Note: the PDK is modified. The flow below ran on ASAP7 with modified .lib files, in which the cells' delays, pin capacitances and power were randomly rescaled. The results are therefore not those of the original ASAP7. The other PDK files (.lef, .gds, wire RC) are unchanged.

--- src/rtl/uart_tx_scheduler.sv ---
// Round-robin scheduler sharing one UART transmit controller among NUM_REQ byte producers.
// Define UART_TX_SCHED_TIMEOUT_EN to build in the ISSUE/ACTIVE watchdog (o_timeout).
module uart_tx_scheduler #(
  parameter int NUM_REQ        = 4,
  parameter int MAX_BURST      = 4,
  parameter int TIMEOUT_CYCLES = 32
) (
  input  logic                 clk,
  input  logic                 reset,
  input  logic [NUM_REQ-1:0]   i_req_valid,
  input  logic [NUM_REQ*8-1:0] i_req_data,
  output logic [NUM_REQ-1:0]   o_req_ready,
  output logic [7:0]           o_tx_data,
  output logic                 o_tx_ready,
  input  logic                 i_tx_active,
  input  logic                 i_tx_done,
  output logic [2:0]           o_grant_id,
  output logic                 o_busy,
  output logic                 o_timeout
);

  typedef enum logic [1:0] {IDLE, ISSUE, ACTIVE, DONE} state_t;

  state_t     state_reg;
  logic [2:0] last_grant_reg;
  logic [2:0] grant_id_reg;
  logic [3:0] burst_cnt_reg;
  logic [7:0] tx_data_reg;
  logic       tx_ready_reg;
  logic       busy_reg;

  logic [7:0] valid_pad;
  logic [7:0] req_byte [8];
  logic [3:0] cand_sum [NUM_REQ];
  logic [2:0] cand_idx [NUM_REQ];
  logic       win_found;
  logic [2:0] win_idx;
  logic       accept;
  logic [2:0] sel_idx;
  logic [7:0] sel_byte;
  logic       wd_expired;

  // Pad requester vectors to 8 entries so a 3-bit index is always in range.
  always_comb begin
    valid_pad = '0;
    valid_pad[NUM_REQ-1:0] = i_req_valid;
  end

  genvar gi;
  generate
    for (gi = 0; gi < 8; gi++) begin : g_byte
      if (gi < NUM_REQ) begin : g_used
        assign req_byte[gi] = i_req_data[8*gi +: 8];
      end else begin : g_unused
        assign req_byte[gi] = 8'h00;
      end
    end
    // Candidate gi is the requester gi+1 places after the last grant, modulo NUM_REQ.
    for (gi = 0; gi < NUM_REQ; gi++) begin : g_cand
      assign cand_sum[gi] = {1'b0, last_grant_reg} + 4'(gi + 1);
      assign cand_idx[gi] = (cand_sum[gi] >= 4'(NUM_REQ)) ? 3'(cand_sum[gi] - 4'(NUM_REQ))
                                                         : cand_sum[gi][2:0];
    end
  endgenerate

  // Walk from the lowest-priority candidate up so the nearest valid one wins.
  always_comb begin
    win_found = 1'b0;
    win_idx   = '0;
    for (int i = NUM_REQ - 1; i >= 0; i--) begin
      if (valid_pad[cand_idx[i]]) begin
        win_found = 1'b1;
        win_idx   = cand_idx[i];
      end
    end
  end

  always_comb begin
    accept  = 1'b0;
    sel_idx = grant_id_reg;
    case (state_reg)
      IDLE: begin
        accept  = win_found;
        sel_idx = win_idx;
      end
      DONE:    accept = valid_pad[grant_id_reg] && (burst_cnt_reg < 4'(MAX_BURST));
      default: accept = 1'b0;
    endcase
  end

  assign sel_byte = req_byte[sel_idx];

  always_comb begin
    o_req_ready = '0;
    for (int i = 0; i < NUM_REQ; i++) begin
      o_req_ready[i] = accept && (sel_idx == 3'(i));
    end
  end

`ifdef UART_TX_SCHED_TIMEOUT_EN
  localparam int WD_W = $clog2(TIMEOUT_CYCLES + 1);

  logic [WD_W-1:0] wd_cnt_reg;
  logic            timeout_reg;
  logic            wd_wait;
  logic            wd_progress;

  assign wd_wait     = (state_reg == ISSUE) || (state_reg == ACTIVE);
  assign wd_progress = ((state_reg == ISSUE) && i_tx_active) || ((state_reg == ACTIVE) && i_tx_done);
  assign wd_expired  = wd_wait && !wd_progress && (wd_cnt_reg == WD_W'(TIMEOUT_CYCLES - 1));

  // Counter restarts on every state change, so each ISSUE/ACTIVE visit gets a full budget.
  always_ff @(posedge clk or negedge reset) begin
    if (!reset) begin
      wd_cnt_reg  <= '0;
      timeout_reg <= 1'b0;
    end else begin
      timeout_reg <= wd_expired;
      if (wd_wait && !wd_progress && !wd_expired) begin
        wd_cnt_reg <= wd_cnt_reg + 1'b1;
      end else begin
        wd_cnt_reg <= '0;
      end
    end
  end

  assign o_timeout = timeout_reg;
`else
  assign wd_expired = 1'b0;
  assign o_timeout  = 1'b0;
`endif

  always_ff @(posedge clk or negedge reset) begin
    if (!reset) begin
      state_reg      <= IDLE;
      last_grant_reg <= 3'(NUM_REQ - 1);
      grant_id_reg   <= '0;
      burst_cnt_reg  <= '0;
      tx_data_reg    <= '0;
      tx_ready_reg   <= 1'b0;
      busy_reg       <= 1'b0;
    end else begin
      case (state_reg)
        IDLE: begin
          if (accept) begin
            tx_data_reg    <= sel_byte;
            grant_id_reg   <= sel_idx;
            last_grant_reg <= sel_idx;
            burst_cnt_reg  <= 4'd1;
            tx_ready_reg   <= 1'b1;
            busy_reg       <= 1'b1;
            state_reg      <= ISSUE;
          end
        end
        ISSUE: begin
          if (i_tx_active) begin
            tx_ready_reg <= 1'b0;
            state_reg    <= ACTIVE;
          end else if (wd_expired) begin
            tx_ready_reg <= 1'b0;
            busy_reg     <= 1'b0;
            state_reg    <= IDLE;
          end
        end
        ACTIVE: begin
          if (i_tx_done) begin
            state_reg <= DONE;
          end else if (wd_expired) begin
            busy_reg  <= 1'b0;
            state_reg <= IDLE;
          end
        end
        DONE: begin
          // Only the current owner may continue; everyone else waits for IDLE.
          if (accept) begin
            tx_data_reg   <= sel_byte;
            burst_cnt_reg <= burst_cnt_reg + 4'd1;
            tx_ready_reg  <= 1'b1;
            state_reg     <= ISSUE;
          end else begin
            busy_reg  <= 1'b0;
            state_reg <= IDLE;
          end
        end
        default: state_reg <= IDLE;
      endcase
    end
  end

  assign o_tx_data  = tx_data_reg;
  assign o_tx_ready = tx_ready_reg;
  assign o_grant_id = grant_id_reg;
  assign o_busy     = busy_reg;

endmodule

--- config.mk ---
export PLATFORM = asap7
export DESIGN_NAME = uart_tx_scheduler
export DESIGN_NICKNAME = d
export VERILOG_FILES = /design/src/rtl/uart_tx_scheduler.sv
export SDC_FILE = /design/constraint.sdc
export NUM_CORES = 1
export LEC_CHECK = 0
export ABC_AREA = 1
export BUFFER_PORTS_ARGS = -buffer_cell BUFx2_ASAP7_75t_R
export CAP_MARGIN = 30
export CORE_ASPECT_RATIO = 2
export CORE_UTILIZATION = 46
export CORNER = TC
export DETAILED_ROUTE_END_ITERATION = 10
export GPL_ROUTABILITY_DRIVEN = 1
export PLACE_DENSITY = 0.71
export REMOVE_ABC_BUFFERS = 1
export SYNTH_ARGS = -nofsm -noshare
export SYNTH_HDL_FRONTEND = slang
export SYNTH_SLANG_ARGS = --single-unit
export TC_NLDM_LIB_FILES = /design/modified/asap7sc7p5t_AO_RVT_TT_nldm_211120.lib /design/modified/asap7sc7p5t_INVBUF_RVT_TT_nldm_220122.lib /design/modified/asap7sc7p5t_OA_RVT_TT_nldm_211120.lib /design/modified/asap7sc7p5t_SIMPLE_RVT_TT_nldm_211120.lib /design/modified/asap7sc7p5t_SEQ_RVT_TT_nldm_220123.lib
--- constraint.sdc ---
# times in ps, capacitances in fF
create_clock -name clk -period 420 [get_ports clk]
set_input_delay 84 -clock clk [delete_from_list [all_inputs] [get_ports clk]]
set_output_delay 84 -clock clk [all_outputs]
set_load 2 [all_outputs]
--- asap7_excerpts/config.mk ---
# Excerpt of asap7/config.mk
# A value set with ?= is a default, which the design's own settings replace.
export DONT_USE_CELLS          = *x1p*_ASAP7* *xp*_ASAP7*
export DONT_USE_CELLS          += SDF* ICG*
export PLACE_DENSITY ?= 0.60
export MIN_ROUTING_LAYER       ?= M2
export MIN_CLK_ROUTING_LAYER   ?= M4
export MAX_ROUTING_LAYER       ?= M7
--- asap7_excerpts/tech.lef ---
# Excerpt of asap7/lef/asap7_tech_1x_201209.lef
LAYER M1
  TYPE ROUTING ;
  DIRECTION VERTICAL ;
  PITCH 0.036 ;
  WIDTH 0.018 ;
END M1
LAYER M2
  TYPE ROUTING ;
  DIRECTION HORIZONTAL ;
  WIDTH 0.018 ;
  PITCH 0.045 0.036 ;
END M2
LAYER M3
  TYPE ROUTING ;
  DIRECTION VERTICAL ;
  PITCH 0.036 ;
  WIDTH 0.018 ;
END M3
LAYER M4
  TYPE ROUTING ;
  DIRECTION HORIZONTAL ;
  PITCH 0.048 ;
  WIDTH 0.024 ;
END M4
LAYER M5
  TYPE ROUTING ;
  DIRECTION VERTICAL ;
  PITCH 0.048 ;
  WIDTH 0.024 ;
END M5
LAYER M6
  TYPE ROUTING ;
  DIRECTION HORIZONTAL ;
  PITCH 0.064 ;
  WIDTH 0.032 ;
END M6
LAYER M7
  TYPE ROUTING ;
  DIRECTION VERTICAL ;
  PITCH 0.064 ;
  WIDTH 0.032 ;
  TYPE ROUTING ;
  DIRECTION VERTICAL ;
END M7
# Excerpt of asap7/lef/asap7sc7p5t_28_R_1x_220121a.lef
SITE asap7sc7p5t
  CLASS CORE ;
  SIZE 0.054 BY 0.270 ;
END asap7sc7p5t
--- asap7_excerpts/setRC.tcl ---
# Excerpt of asap7/setRC.tcl
# Resistance in kohm and capacitance in fF, per um of wire. Final timing uses extracted values instead.
set_layer_rc -layer M2 -resistance 4.62311E-02 -capacitance 1.84542E-01
set_layer_rc -layer M3 -resistance 3.63251E-02 -capacitance 1.53955E-01
set_layer_rc -layer M4 -resistance 2.03083E-02 -capacitance 1.89434E-01
set_layer_rc -layer M5 -resistance 1.93005E-02 -capacitance 1.71593E-01
set_layer_rc -layer M6 -resistance 1.18619E-02 -capacitance 1.76146E-01
set_layer_rc -layer M7 -resistance 1.25311E-02 -capacitance 1.47030E-01
set_wire_rc -signal -resistance 3.23151E-02 -capacitance 1.73323E-01
set_wire_rc -clock -resistance 5.13971E-02 -capacitance 1.44549E-01
--- asap7_excerpts/modified/cells.lib ---
/* modified .lib (not the original values) */
/* An excerpt, not the whole library; the values are the modified ones that the flow read. It holds,
   for a selection of cell families, the type with the most total area after synthesis of run 1.
   Some cells of the worst setup path after synthesis of run 1 are included. Some of that path's
   arcs have their delay table, with only the index points near the path's slews and loads. Further
   tables are examples, with their first few index points only. All files have the units and
   conditions of the first. Everything else is left out. */
/* /design/modified/asap7sc7p5t_AO_RVT_TT_nldm_211120.lib (modified) */
library (asap7sc7p5t_AO_RVT_TT_nldm_211120) {
  delay_model : table_lookup;
  capacitive_load_unit (1,ff);
  leakage_power_unit : "1pW";
  time_unit : "1ps";
  voltage_unit : "1V";
  input_threshold_pct_fall : 50;
  input_threshold_pct_rise : 50;
  nom_voltage : 0.7;
  output_threshold_pct_fall : 50;
  output_threshold_pct_rise : 50;
  slew_lower_threshold_pct_fall : 10;
  slew_lower_threshold_pct_rise : 10;
  slew_upper_threshold_pct_fall : 90;
  slew_upper_threshold_pct_rise : 90;
  lu_table_template (delay_template_7x7_x1) {
    variable_1 : input_net_transition;
    variable_2 : total_output_net_capacitance;
  }
  cell (AOI21x1_ASAP7_75t_R) {
    area : 0.11664;
    leakage_power () {
      value : 104.106;
    }
    pin (Y) {
      direction : output;
      function : "(!A1 * !B) + (!A2 * !B)";
      timing () {
        related_pin : "A1";
        timing_sense : negative_unate;
        timing_type : combinational;
        cell_rise (delay_template_7x7_x1) {
          index_1 ("5, 10, 20");
          index_2 ("0.36, 0.72, 1.44");
          values ( \
            "8.63519, 10.2501, 13.3531", \
            "9.95327, 11.5528, 14.6744", \
            "11.9199, 13.8455, 17.3144" \
          );
        }
      }
    }
    pin (A1) {
      direction : input;
      capacitance : 1.12365;
    }
    pin (A2) {
      direction : input;
      capacitance : 0.972922;
    }
    pin (B) {
      direction : input;
      capacitance : 1.14571;
    }
  }
}
/* /design/modified/asap7sc7p5t_INVBUF_RVT_TT_nldm_220122.lib (modified) */
library (asap7sc7p5t_INVBUF_RVT_TT_nldm_211120) {
  lu_table_template (delay_template_7x7_x1) {
    variable_1 : input_net_transition;
    variable_2 : total_output_net_capacitance;
  }
  cell (BUFx12f_ASAP7_75t_R) {
    area : 0.26244;
    leakage_power () {
      value : 589.352;
    }
    pin (Y) {
      direction : output;
      function : "A";
      timing () {
        related_pin : "A";
        timing_sense : positive_unate;
        timing_type : combinational;
        cell_fall (delay_template_7x7_x1) {
          index_1 ("10, 20, 40");
          index_2 ("5.76, 11.52");
          values ( \
            "21.5645, 24.3811", \
            "25.7308, 28.537", \
            "32.8307, 35.7296" \
          );
        }
      }
    }
    pin (A) {
      direction : input;
      capacitance : 2.01488;
    }
  }
  cell (INVx1_ASAP7_75t_R) {
    area : 0.04374;
    leakage_power () {
      value : 62.4137;
    }
    pin (Y) {
      direction : output;
      function : "!A";
      timing () {
        related_pin : "A";
        timing_sense : negative_unate;
        timing_type : combinational;
        cell_rise (delay_template_7x7_x1) {
          index_1 ("5, 10");
          index_2 ("0.72, 1.44, 2.88");
          values ( \
            "5.31851, 7.57776, 11.9931", \
            "6.69851, 8.94424, 13.3309" \
          );
        }
      }
    }
    pin (A) {
      direction : input;
      capacitance : 0.495942;
    }
  }
  cell (INVx2_ASAP7_75t_R) {
    area : 0.05832;
    pin (Y) {
      direction : output;
      function : "!A";
      timing () {
        related_pin : "A";
        timing_sense : negative_unate;
        timing_type : combinational;
        cell_rise (delay_template_7x7_x1) {
          index_1 ("20, 40");
          index_2 ("1.44, 2.88, 5.76, 11.52");
          values ( \
            "8.52444, 11.4108, 16.001, 24.7269", \
            "11.4491, 15.4643, 21.4146, 30.4922" \
          );
        }
      }
    }
    pin (A) {
      direction : input;
      capacitance : 0.954248;
    }
  }
}
/* /design/modified/asap7sc7p5t_OA_RVT_TT_nldm_211120.lib (modified) */
library (asap7sc7p5t_OA_RVT_TT_nldm_211120) {
  lu_table_template (delay_template_7x7_x1) {
    variable_1 : input_net_transition;
    variable_2 : total_output_net_capacitance;
  }
  power_lut_template (power_template_7x7_x1) {
    variable_1 : input_transition_time;
    variable_2 : total_output_net_capacitance;
  }
  cell (OAI21x1_ASAP7_75t_R) {
    area : 0.11664;
    leakage_power () {
      value : 163.899;
    }
    pin (Y) {
      direction : output;
      function : "(!A1 * !A2) + (!B)";
      timing () {
        related_pin : "A1";
        timing_sense : negative_unate;
        timing_type : combinational;
        cell_rise (delay_template_7x7_x1) {
          index_1 ("5, 10, 20");
          index_2 ("2.88, 5.76, 11.52");
          values ( \
            "15.0698, 24.0199, 41.8622", \
            "16.3348, 25.2562, 43.1285", \
            "18.9874, 27.8971, 45.6909" \
          );
        }
      }
      internal_power () {
        related_pin : "B";
        when : "(!A1 * A2)";
        rise_power (power_template_7x7_x1) {
          index_1 ("5, 10");
          index_2 ("0.72, 1.44");
          values ( \
            "0.588228, 0.594546", \
            "0.571094, 0.582536" \
          );
        }
      }
    }
    pin (A1) {
      direction : input;
      capacitance : 1.21252;
    }
    pin (A2) {
      direction : input;
      capacitance : 1.03822;
    }
    pin (B) {
      direction : input;
      capacitance : 1.36325;
    }
  }
}
/* /design/modified/asap7sc7p5t_SIMPLE_RVT_TT_nldm_211120.lib (modified) */
library (asap7sc7p5t_SIMPLE_RVT_TT_nldm_211120) {
  lu_table_template (delay_template_7x7_x1) {
    variable_1 : input_net_transition;
    variable_2 : total_output_net_capacitance;
  }
  power_lut_template (power_template_7x7_x1) {
    variable_1 : input_transition_time;
    variable_2 : total_output_net_capacitance;
  }
  cell (AND2x2_ASAP7_75t_R) {
    area : 0.08748;
    pin (Y) {
      direction : output;
      function : "(A * B)";
      timing () {
        related_pin : "A";
        timing_sense : positive_unate;
        timing_type : combinational;
        cell_fall (delay_template_7x7_x1) {
          index_1 ("5, 10, 20, 40");
          index_2 ("1.44, 2.88, 5.76");
          values ( \
            "19.5921, 22.6614, 27.8731", \
            "21.2905, 24.4546, 29.5913", \
            "24.9112, 27.9609, 33.1323", \
            "31.419, 34.5565, 39.7788" \
          );
        }
      }
    }
    pin (A) {
      direction : input;
      capacitance : 0.521992;
    }
    pin (B) {
      direction : input;
      capacitance : 0.568428;
    }
  }
  cell (AND3x1_ASAP7_75t_R) {
    area : 0.08748;
    leakage_power () {
      value : 68.5168;
    }
    pin (Y) {
      direction : output;
      function : "(A * B * C)";
    }
    pin (A) {
      direction : input;
      capacitance : 0.636935;
    }
    pin (B) {
      direction : input;
      capacitance : 0.597256;
    }
    pin (C) {
      direction : input;
      capacitance : 0.596473;
    }
  }
  cell (NAND2x1_ASAP7_75t_R) {
    area : 0.08748;
    pin (Y) {
      direction : output;
      function : "(!A) + (!B)";
      timing () {
        related_pin : "A";
        timing_sense : negative_unate;
        timing_type : combinational;
        cell_rise (delay_template_7x7_x1) {
          index_1 ("5, 10");
          index_2 ("2.88, 5.76");
          values ( \
            "15.107, 24.1618", \
            "16.5238, 25.5852" \
          );
        }
      }
    }
    pin (A) {
      direction : input;
      capacitance : 0.871361;
    }
    pin (B) {
      direction : input;
      capacitance : 0.871491;
    }
  }
  cell (NAND3x1_ASAP7_75t_R) {
    area : 0.16038;
    leakage_power () {
      value : 124.005;
    }
    pin (Y) {
      direction : output;
      function : "(!A) + (!B) + (!C)";
      internal_power () {
        related_pin : "C";
        rise_power (power_template_7x7_x1) {
          index_1 ("5, 10");
          index_2 ("0.72, 1.44, 2.88");
          values ( \
            "0.89557, 0.895482, 0.894656", \
            "0.87863, 0.882855, 0.884561" \
          );
        }
      }
    }
    pin (A) {
      direction : input;
      capacitance : 1.13835;
    }
    pin (B) {
      direction : input;
      capacitance : 1.10909;
    }
    pin (C) {
      direction : input;
      capacitance : 1.06304;
    }
  }
  cell (NOR2x1_ASAP7_75t_R) {
    area : 0.08748;
    leakage_power () {
      value : 85.3453;
    }
    pin (Y) {
      direction : output;
      function : "(!A * !B)";
    }
    pin (A) {
      direction : input;
      capacitance : 0.781061;
    }
    pin (B) {
      direction : input;
      capacitance : 0.7934;
    }
  }
  cell (NOR2x2_ASAP7_75t_R) {
    area : 0.1458;
    pin (Y) {
      direction : output;
      function : "(!A * !B)";
      timing () {
        related_pin : "B";
        timing_sense : negative_unate;
        timing_type : combinational;
        cell_fall (delay_template_7x7_x1) {
          index_1 ("20, 40");
          index_2 ("1.44, 2.88, 5.76, 11.52");
          values ( \
            "9.79715, 12.4043, 16.6138, 24.4336", \
            "12.797, 16.3854, 21.8645, 30.3842" \
          );
        }
      }
    }
    pin (A) {
      direction : input;
      capacitance : 1.50602;
    }
    pin (B) {
      direction : input;
      capacitance : 1.59965;
    }
  }
  cell (OR3x1_ASAP7_75t_R) {
    area : 0.08748;
    leakage_power () {
      value : 67.1748;
    }
    pin (Y) {
      direction : output;
      function : "(A) + (B) + (C)";
      timing () {
        related_pin : "A";
        timing_sense : positive_unate;
        timing_type : combinational;
        cell_rise (delay_template_7x7_x1) {
          index_1 ("5, 10, 20");
          index_2 ("0.72, 1.44, 2.88");
          values ( \
            "11.5751, 14.2375, 19.2972", \
            "13.0329, 15.6904, 20.758", \
            "15.5342, 18.1981, 23.2713" \
          );
        }
      }
    }
    pin (A) {
      direction : input;
      capacitance : 0.532358;
    }
    pin (B) {
      direction : input;
      capacitance : 0.497756;
    }
    pin (C) {
      direction : input;
      capacitance : 0.498013;
    }
  }
  cell (TIEHIx1_ASAP7_75t_R) {
    area : 0.04374;
    leakage_power () {
      value : 1.26264;
    }
    pin (H) {
      direction : output;
      function : "1";
    }
  }
  cell (XOR2x2_ASAP7_75t_R) {
    area : 0.16038;
    leakage_power () {
      value : 289.547;
    }
    pin (Y) {
      direction : output;
      function : "(A * !B) + (!A * B)";
      timing () {
        related_pin : "A";
        timing_sense : positive_unate;
        timing_type : combinational;
        when : "!B";
        cell_rise (delay_template_7x7_x1) {
          index_1 ("5, 10");
          index_2 ("1.44, 2.88, 5.76");
          values ( \
            "16.5741, 19.385, 24.2024", \
            "17.442, 20.251, 25.0683" \
          );
        }
      }
    }
    pin (A) {
      direction : input;
      capacitance : 0.920837;
    }
    pin (B) {
      direction : input;
      capacitance : 0.972031;
    }
  }
}
/* /design/modified/asap7sc7p5t_SEQ_RVT_TT_nldm_220123.lib (modified) */
library (asap7sc7p5t_SEQ_RVT_TT_nldm_220123) {
  lu_table_template (delay_template_7x7) {
    variable_1 : input_net_transition;
    variable_2 : total_output_net_capacitance;
  }
  power_lut_template (passive_power_template_7x1) {
    variable_1 : input_transition_time;
  }
  cell (DFFASRHQNx1_ASAP7_75t_R) {
    area : 0.37908;
    leakage_power () {
      value : 383.778;
    }
    pin (QN) {
      direction : output;
      function : "IQN";
      timing () {
        related_pin : "CLK";
        timing_sense : non_unate;
        timing_type : rising_edge;
        cell_rise (delay_template_7x7) {
          index_1 ("5, 10");
          index_2 ("0.72, 1.44, 2.88");
          values ( \
            "35.3873, 38.9661, 44.8511", \
            "36.5774, 40.155, 46.044" \
          );
        }
      }
    }
    pin (CLK) {
      direction : input;
      capacitance : 0.416609;
      internal_power () {
        when : "(!D * !RESETN * !SETN * !QN)";
        rise_power (passive_power_template_7x1) {
          index_1 ("5, 10");
          values ( \
            "0.416542, 0.412008" \
          );
        }
      }
    }
    pin (D) {
      direction : input;
      capacitance : 0.505511;
    }
    pin (RESETN) {
      direction : input;
      capacitance : 0.665811;
    }
    pin (SETN) {
      direction : input;
      capacitance : 0.971505;
    }
    ff (IQN,IQNN) {
      clear : "!SETN";
      clocked_on : "CLK";
      next_state : "!D";
      preset : "!RESETN";
    }
  }
}
# results with the modified .lib
# Cells and area after synthesis of run 1, for the excerpt's cell types
# synth_cell_usage
lib_cell	n	area_um2
DFFASRHQNx1	21	7.961
NAND3x1	28	4.491
NAND2x1	48	4.199
OAI21x1	24	2.799
NOR2x1	23	2.012
INVx1	32	1.400
BUFx12f	5	1.312
AOI21x1	8	0.933
AND3x1	8	0.700
INVx2	6	0.350
NOR2x2	2	0.292
OR3x1	3	0.262
XOR2x2	1	0.160
AND2x2	1	0.087
TIEHIx1	1	0.044
types not in the excerpt (12)	31	3.514
total	242	30.516

# Slew, load and delay along the worst setup path after synthesis of run 1
# OpenSTA, ideal clock, no wires.
# synth_launch
path_kind	input port to output port
input_arrival_ps	84.0
# synth_arcs
lib_cell	arc	edge_in_out	input_transition_ps	fanout	load_fF	arc_delay_ps
INVx1	A->Y	fall->rise	0.0	3	2.24	8.7
NAND2x1	B->Y	rise->fall	16.6	1	0.84	7.9
NAND2x1	A->Y	fall->rise	8.8	3	2.89	16.2
NOR2x2	B->Y	rise->fall	25.3	1	1.20	10.1
OAI21x1	A1->Y	fall->rise	11.8	5	4.62	22.2
AND3x1	A->Y	rise->rise	37.5	1	1.60	34.2
NOR2x2	B->Y	rise->fall	20.4	6	5.76	16.7
INVx2	A->Y	fall->rise	23.4	5	4.56	14.9
NAND2x2	B->Y	rise->fall	19.0	4	4.42	12.2
BUFx12f	A->Y	fall->fall	17.1	10	10.17	26.7
AND2x2	A->Y	fall->fall	13.6	1	2.00	23.8
# synth_capture
arrival_time_ps	277.5
t_required_ps	336.0
path_slack_ps	58.5

# results with the modified .lib
==> results.md, run 1 <==
* Die X at approximately 7.8 um
* ANT nets after route at 0
* Leading cell type in the layout, fill and taps excluded: BUFx2
* DRC errors left at 0
* CTS tree: built
* # hold bufs at CTS at 0
* DR iter-0 viols at 14
* Worst endpoint required time at roughly 340 ps
* Slew Viols, Final at 0
* Hold path start: o_tx_ready
* Rel. slew slack at 0.6659
* Worst min-delay path class: reg -> reg
* DR vias at approximately 2300
* Number of flip-flops in the largest register at 8
* Post-layout min period at just over 400 ps
* Arr. time, crit path at about 330 ps
* Flop and latch count out of synthesis at 21
* CTS buffer count at 3
* Die Ht at 13.52 um
* Final worst path period share at 0.9890
* Placed cell area at roughly 37 um^2
* Clock sinks at 21
* Overall routing resource usage at 0.07425
* Clk buf depth at 2
* Ant diodes at 0
* Largest net degree at the start of global routing at 22
* CP Max Fanout at 7
* Max Freq at approximately 2.4 GHz
* Reg clk slew, reported paths at between 20 and 30 ps
* Final hold viol count at 0
* Placed Cells at about 400
* Asr flop ratio synth at 1.000
* Post-route cell area at 40.02 um^2
* WL/cell at ~1.4 um
* Worst Setup SP: last_grant_reg[0]
* Share of cells above drive strength 1 at 0.3615
* RSZ-0062 raised after global routing: true
* Drt total wl at roughly 600 um
* Starting density of the core at 0.4701
* Synth unique cells at 27
* Grt ovf at 0
* First-pass GRT wire length at about 1000 um
* Core Area at roughly 65 um^2
* Detailed placement HPWL at ~510 um
* Via/cell ratio at approximately 5.4
* R2R setup slack at slightly above 80 ps
* Max-Cap Viols at 0
* Mean Syn Cell Area at about 0.13 um^2
* Commonest non-fill, non-tap cells in the layout: BUFx2 (53), NAND2x1 (45), INVx1 (29)
* Number of global-route vias before repair at around 2300
* FP Rows at between 40 and 50
* R2R Path Start: last_grant_reg[0]
* Main synth FF type: DFFASRHQNx1
* Status: finished clean
* Final cell count without fillers at approximately 430
* Yosys Warn Count at 1
* H-Tree Depth at 1
* Setup_tns at 0 ps
* Synthesized area at about 30 um^2
* Post-Synthesis Cells at 242
* Final setup viols at 0
* Utilization after layout at 0.6166
* Buffers on Ports at 56
* Skew-Pair Late Insertion Delay at 63 ps
* Worst slew pin tran at about 110 ps
* Gpl congestion at 0.5132
* Setup CP Type: reg -> out
* Worst Clk Skew at around 3.5 ps
* Worst setup SP type: flip-flop
* Area delta synth->final at 31.15%
* Sequential share of the synthesized area at 0.2609
* Drt pass-1 iters at 2
* Nets at about 380
* Root buf cell: BUFx4
* Die Area at 104.9 um^2
* I/O Pins at 58
* CP Capture Type: primary output
## what timing repair did
item / CTS / global route
endpoints found under the setup margin: 4 / 4
pin swaps: 8 / 13
setup buffers: 12 / 9
endpoints found under the hold margin: 0 / 0
resized for setup: 5 / 18
## metrics by stage
| stage | setup WS, ps | hold slack (ps) |
|---|---|---|
| 2_1_floorplan | 5.806 | 37.92 |
| 3_3_place_gp | 20.02 | 39.60 |
| 3_5_place_dp | 18.32 | 39.76 |
| 4_1_cts | 0.3393 | 39.04 |
| 5_1_grt | -3.739 | 40.68 |
| 6_report | 4.619 | 38.59 |
## final timing paths
kind | to | cells past startpoint
worst max-delay path | o_req_ready[0] | 12
worst min-delay path | o_tx_ready | 1
worst max register to register | o_tx_data[3] | 16
worst min register to register | o_tx_ready | 1
max in group asynchronous | last_grant_reg[1] | 1
min in group asynchronous | o_busy | 1
## cell type report
type | count | area (um^2)
fill | 379 | 24.89
inverter | 40 | 2.012
clock buffer | 3 | 0.3062
sequential | 21 | 7.961
multi-input combinational | 170 | 19.22
tie | 22 | 0.9623
tap | 84 | 2.449
timing repair buffer | 86 | 7.042
clock inverter | 1 | 0.07290
## worst max-delay path, cell delays in order (launching register included)
cell,delay [ps]
DFFASRHQNx1,48
BUFx6f,29
BUFx4f,24
NOR2x2,10
OAI21x1,11
NAND2x1,19
NOR3x1,18
OAI21x1,15
INVx2,8
OAI21x1,27
NOR2x2,17
AND2x4,20
BUFx6f,19
## kinds of logic (layout without fill, tap and decap cells)
| kind of cell | after synthesis | count (layout) | share of synthesized area |
|---|---|---|---|
| AOI/OAI and AO/OA | 47 | 47 | 0.1710 |
| buffers and inverters | 49 | 130 | 0.1218 |
| and+or+nand+nor | 122 | 122 | 0.4381 |
| DFF | 21 | 21 | 0.2609 |
| xor gates and xnor gates | 1 | 1 | 0.005256 |
| other | 2 | 22 | 0.002867 |
## routing by layer
layer	wire [um]	vias to the layer above	track usage
M5	42	0	0.03776
M1	-	943	-
M2	182	1230	0.1209
M3	347	101	0.1782
M6	0	0	0
M7	0	-	0
M4	42	32	0.01859
## synthesized netlist by cell type, types with 3 or more instances
cell type / count / share of area
AND3x1: 8 / 0.023
NAND2x1: 48 / 0.14
INVx2: 6 / 0.011
NAND3x1: 28 / 0.15
BUFx12f: 5 / 0.043
NOR2x1: 23 / 0.066
AOI21x1: 8 / 0.031
DFFASRHQNx1: 21 / 0.26
OAI21x1: 24 / 0.092
AO21x1: 9 / 0.026
NAND2x2: 7 / 0.033
OR3x1: 3 / 0.0086
OA21x2: 4 / 0.013
INVx1: 32 / 0.046
Power of run 1 is not shown: default switching activity piles up to over one toggle a cycle in this logic, so the estimate is an artifact.
==> run 2: changes to the inputs <==
==> constraint.sdc (replaced) <==
# times in ps, capacitances in fF
create_clock -name clk -period 518 [get_ports clk]
set_input_delay 103.6 -clock clk [delete_from_list [all_inputs] [get_ports clk]]
set_output_delay 103.6 -clock clk [all_outputs]
set_load 2 [all_outputs]
# results with the modified .lib
==> run 2 against run 1 <==
Worst hold slack better by 0.61 ps. Sequential cell count unchanged. Sequential share of layout area up 1.8 points. Register-to-register slack better by 67 ps. Die area unchanged. Cell area down 8.3%. Routed wire length down 5.0%. Critical path depth unchanged. First-iteration DRC count up 130%. Non-clock buffer count down 28. Via count down 5.9%. Clock-buffer cell count unchanged.
==> results.md, run 2 (synthesized netlist as in run 1, its figures left out) <==
* Status: finished clean
* Worst endpoint required time at approximately 410 ps
* Ant diodes at 0
* Postcts setup bufs at 0
* CP Cell Sequence: INVx2, NAND2x1, NAND2x1, INVx1, NOR2x1, NOR3x1, OAI21x1, INVx1, OAI21x1, NOR2x1, AND2x2, BUFx2
* Reg clk slew, reported paths at roughly 27 ps
* Root buf cell: BUFx4
* Setup_tns at 0 ps
* H-Tree Depth at 1
* Worst slew pin tran at about 100 ps
* I/O Pins at between 50 and 60
* Crit path max-delay cell type: DFFASRHQNx1
* Worst min-delay path class: reg -> reg
* Skew-Pair Late Insertion Delay at slightly above 60 ps
* Number of flip-flops in the largest register at 8
* Core Area at approximately 65 um^2
* WL/cell at 1.464 um
* Drt pass-1 iters at 2
* DR iter-0 viols at 32
* Clock sinks at 21
* Number of global-route vias before repair at between 2000 and 2500
* Buffers on Ports at 56
* Gpl congestion at 0.5177
* Top Metal Used: M5
* DRC errors left at 0
* RSZ-0062 raised after global routing: false
* Clk buf depth at 2
* Die X at just under 8 um
* Final hold viol count at 0
* Grt ovf at 0
* Starting density of the core at 0.4701
* Post-route cell area at about 37 um^2
* Rel. slew slack at 0.6727
* FP Rows at 42
* Max-Cap Viols at 0
* Via/cell ratio at between 5 and 6
* Max Freq at 2.005 GHz
* Largest net degree at the start of global routing at 22
* Worst Setup SP: last_grant_reg[0]
* # hold bufs at CTS at 0
* Leading cell type in the layout, fill and taps excluded: BUFx2
* DR vias at about 2200
* Arr. time, crit path at just under 400 ps
* Resized Gates After CTS at 0
* Final setup viols at 0
* Nets at roughly 360
* CTS tree: built
* ANT nets after route at 0
* Detailed placement HPWL at just over 500 um
* CTS buffer count at 3
* Area delta synth->final at 20.21%
* WL M2 at about 170 um
* Final worst path period share at 0.9629
* Drt total wl at roughly 580 um
* Post-layout min period at ~500 ps
* Placement Setup Slack at 45.91 ps
* Overall routing resource usage at 0.07224
* First-pass GRT wire length at roughly 1000 um
* Worst setup SP type: flip-flop
* # fillers at 394
* Share of cells above drive strength 1 at 0.2730
* M3 routed wirelength at approximately 340 um
* Worst Clk Skew at around 2.9 ps
* Die Ht at around 14 um
* Slew Viols, Final at 0
* CP max stage delay at around 70 ps
* R2R Path Start: last_grant_reg[0]
* Placed cell area at between 30 and 40 um^2
* M4 wire len at 39 um
* Commonest non-fill, non-tap cells in the layout: BUFx2 (56), NAND2x1 (48), INVx1 (32)
* Die Area at 104.9 um^2
* Hold path start: o_tx_ready
* Setup CP Type: reg -> out
* CP Max Fanout at 11
* CP Capture Type: primary output
* Hold WS at roughly 40 ps
* Setup WS post-layout at between 15 and 20 ps
## run 2: layout make-up
class / count / area [um^2] / share of cell area
Inverter: 40 / 1.925 / 0.05246
Clock buffer: 3 / 0.3062 / 0.008347
Multi-Input combinational cell: 170 / 18.75 / 0.5111
Sequential cell: 21 / 7.961 / 0.2170
Tie cell: 22 / 0.9623 / 0.02623
Timing Repair Buffer: 58 / 4.257 / 0.1161
Tap cell: 84 / 2.449 / 0.06677
Clock inverter: 1 / 0.07290 / 0.001987
## run 2: worst max-delay path: cells and delay by family, from the launching register on
kind	cells	cell delay (ps)
AND/OR/NAND/NOR	6	124
flip-flops	1	69
AO/OA/AOI/OAI	2	58
buffers and inverters	4	78
## run 2: metrics by stage
stage                     utilization  cells
final                          0.5651    399
after global routing           0.5651    399
after CTS                      0.5651    399
after detailed placement       0.5593    395
after global placement         0.5593    395
after floorplan                     -    253
## run 2: final timing paths
kind,endpoint,slack (ps),cells after the start
setup / recovery,o_req_ready[0],19,12
hold / removal,o_tx_ready,39,1
setup reg to reg,o_tx_data[3],150,14
hold reg to reg,o_tx_ready,39,1
max in group asynchronous,last_grant_reg[1],410,1
min in group asynchronous,o_busy,66,1
## run 2: metal layers
layer / GRT usage / vias up
M7: 0 / -
M6: 0 / 0
M5: 0.03498 / 0
M4: 0.01738 / 37
M3: 0.1740 / 108
M2: 0.1191 / 1138
M1: - / 887
Power of run 2 is left out for the same reason.
==> run 3: changes to the inputs <==
--- a/config.mk
+++ b/config.mk
@@ -9,12 +9,12 @@
 export BUFFER_PORTS_ARGS = -buffer_cell BUFx2_ASAP7_75t_R
 export CAP_MARGIN = 30
 export CORE_ASPECT_RATIO = 2
+export CORE_MARGIN = 0.5
 export CORE_UTILIZATION = 46
 export CORNER = TC
 export DETAILED_ROUTE_END_ITERATION = 10
 export GPL_ROUTABILITY_DRIVEN = 1
 export PLACE_DENSITY = 0.71
-export REMOVE_ABC_BUFFERS = 1
 export SYNTH_ARGS = -nofsm -noshare
 export SYNTH_HDL_FRONTEND = slang
 export SYNTH_SLANG_ARGS = --single-unit
# results with the modified .lib
==> run 3 against run 2 <==
Setup slack gained 7.5 ps. Sequential cell count is the same. Worst hold slack lost 0.53 ps. Utilization grew 0.67 points. Critical path depth is the same. Global-route usage grew 0.72 points. Sequential share of layout area shrank 0.052 points. Via count shrank 2.4%. Register-to-register slack gained 9 ps. Clock-buffer cell count grew 1. Die area shrank 19%. Critical path type unchanged.
==> results.md, run 3 (synthesized netlist as in run 1, its figures left out) <==
* Arr. time, crit path at 388 ps
* Crit path max-delay cell type: DFFASRHQNx1
* DR vias at 2119
* Via/cell ratio at 5.298
* I/O Pins at 58
* Leading cell type in the layout, fill and taps excluded: BUFx2
* Starting density of the core at 0.4746
* Die Area at 84.61 um^2
* Drt total wl at approximately 500 um
* Postcts setup bufs at 0
* Slew Viols, Final at 0
* Worst slew pin tran at between 100 and 150 ps
* Ant diodes at 0
* RSZ-0062 raised after global routing: false
* Worst R2R Path Depth at 13
* Final setup viols at 0
* Overall routing resource usage at 0.07943
* CP bufs+invs at 4
* Family with the most delay on the worst path: simple AND/OR/NAND/NOR gates
* # fillers at roughly 360
* CP Max Fanout at 10
* FP Rows at 42
* Final hold viol count at 0
* M4 usage at 0.01766
* ANT nets after route at 0
* Commonest non-fill, non-tap cells in the layout: BUFx2 (57), NAND2x1 (48), INVx1 (32)
* CTS buffer count at 3
* CP Capture Type: primary output
* Hold Path Depth at 1
* DRC errors left at 0
* R2r endpoint: o_tx_data[5]
* Clock sinks at 21
* Die X at 6.759 um
* Worst setup SP type: flip-flop
* Number of flip-flops in the largest register at 8
* Status: finished clean
* Buffers on Ports at 56
* Reg clk slew, reported paths at about 24 ps
* Drt pass-1 iters at 2
* First-pass GRT wire length at 864 um
* CTS tree: built
* Core Area at around 64 um^2
* Grt M2 use at 0.1729
* WL/cell at around 1.2 um
* Largest net degree at the start of global routing at 22
* H-Tree Depth at 1
* GR Util M3 at 0.1735
* DR iter-0 viols at 36
* Root buf cell: BUFx4
* Number of global-route vias before repair at about 2100
* Detailed placement HPWL at approximately 440 um
* Max Freq at 2.035 GHz
* Share of cells above drive strength 1 at 0.2753
* CP Cell Sequence: INVx2, NAND2x1, NAND2x1, INVx1, NOR2x1, NOR3x1, OAI21x1, INVx1, OAI21x1, NOR2x1, AND2x2, BUFx2
* # hold bufs at CTS at 0
* Layer with the highest usage: M3
* Worst endpoint required time at a little over 400 ps
* Gpl congestion at 0.5007
* Area delta synth->final at 20.50%
* Final worst path period share at 0.9485
* Post-layout min period at a little under 500 ps
* Max-Cap Viols at 0
* Die Ht at 12.52 um
* Skew-Pair Late Insertion Delay at 61 ps
* Worst Clk Skew at between 2 and 3 ps
* Resized Gates After CTS at 0
* R2R Path Start: last_grant_reg[0]
* Hold path start: o_tx_ready
* Setup CP Type: reg -> out
* Nets at between 300 and 400
* WHS Endpoint: o_tx_ready
* Rel. slew slack at 0.6804
* CP max stage delay at between 60 and 70 ps
* Clk buf depth at 2
* Setup_tns at 0 ps
* Grt ovf at 0
* Worst min-delay path class: reg -> reg
* R2R setup slack at between 150 and 200 ps
* Critical path depth in cells at 12
==> run 3: cell types whose count changed in the layout (fill, tap and decap cells not counted), sizes merged <==
| cell | previous run | this run |
|---|---|---|
| BUF | 61 | 63 |
| INV | 41 | 40 |
==> run 3: per-layer routing <==
metal	vias to the layer above	wire, um	share of wire
M7	-	0	0
M6	0	0	0
M5	0	11	0.022
M4	27	33	0.066
M3	90	276	0.55
M2	1113	177	0.35
M1	889	-	-
==> run 3: worst max-delay path by stage <==
stage | startpoint | end | slack (ps)
finish | last_grant_reg[0] | o_req_ready[0] | 27
detailed placement | i_req_valid[1] | o_req_ready[0] | 53
global placement | i_req_valid[1] | o_req_ready[0] | 57
CTS | last_grant_reg[0] | o_req_ready[0] | 28
global route | last_grant_reg[0] | o_req_ready[0] | 12
floorplan | i_req_valid[1] | o_req_ready[0] | 117
==> run 3: area by class of cell <==
class                      instances  area, um^2  share of cell area
multi-input combinational        170       18.75              0.5099
timing repair buffer              59       4.345              0.1182
sequential                        21       7.961              0.2165
clock buffer                       4      0.3791             0.01031
inverter                          40       1.925             0.05234
tap                               84       2.449             0.06661
tie                               22      0.9623             0.02617
==> run 3: through the flow <==
step	util	std cells	setup WS, ps	hold WS, ps	cell area, um^2
6_report	0.5719	400	26.69	38.68	36.77
5_1_grt	0.5719	400	12.40	40.01	36.77
4_1_cts	0.5719	400	27.82	38.59	36.77
3_5_place_dp	0.5660	396	53.15	39.05	36.39
3_3_place_gp	0.5660	396	57.34	39.17	36.39
2_1_floorplan	-	262	117.3	37.79	31.39
Power of run 3 is left out for the same reason.
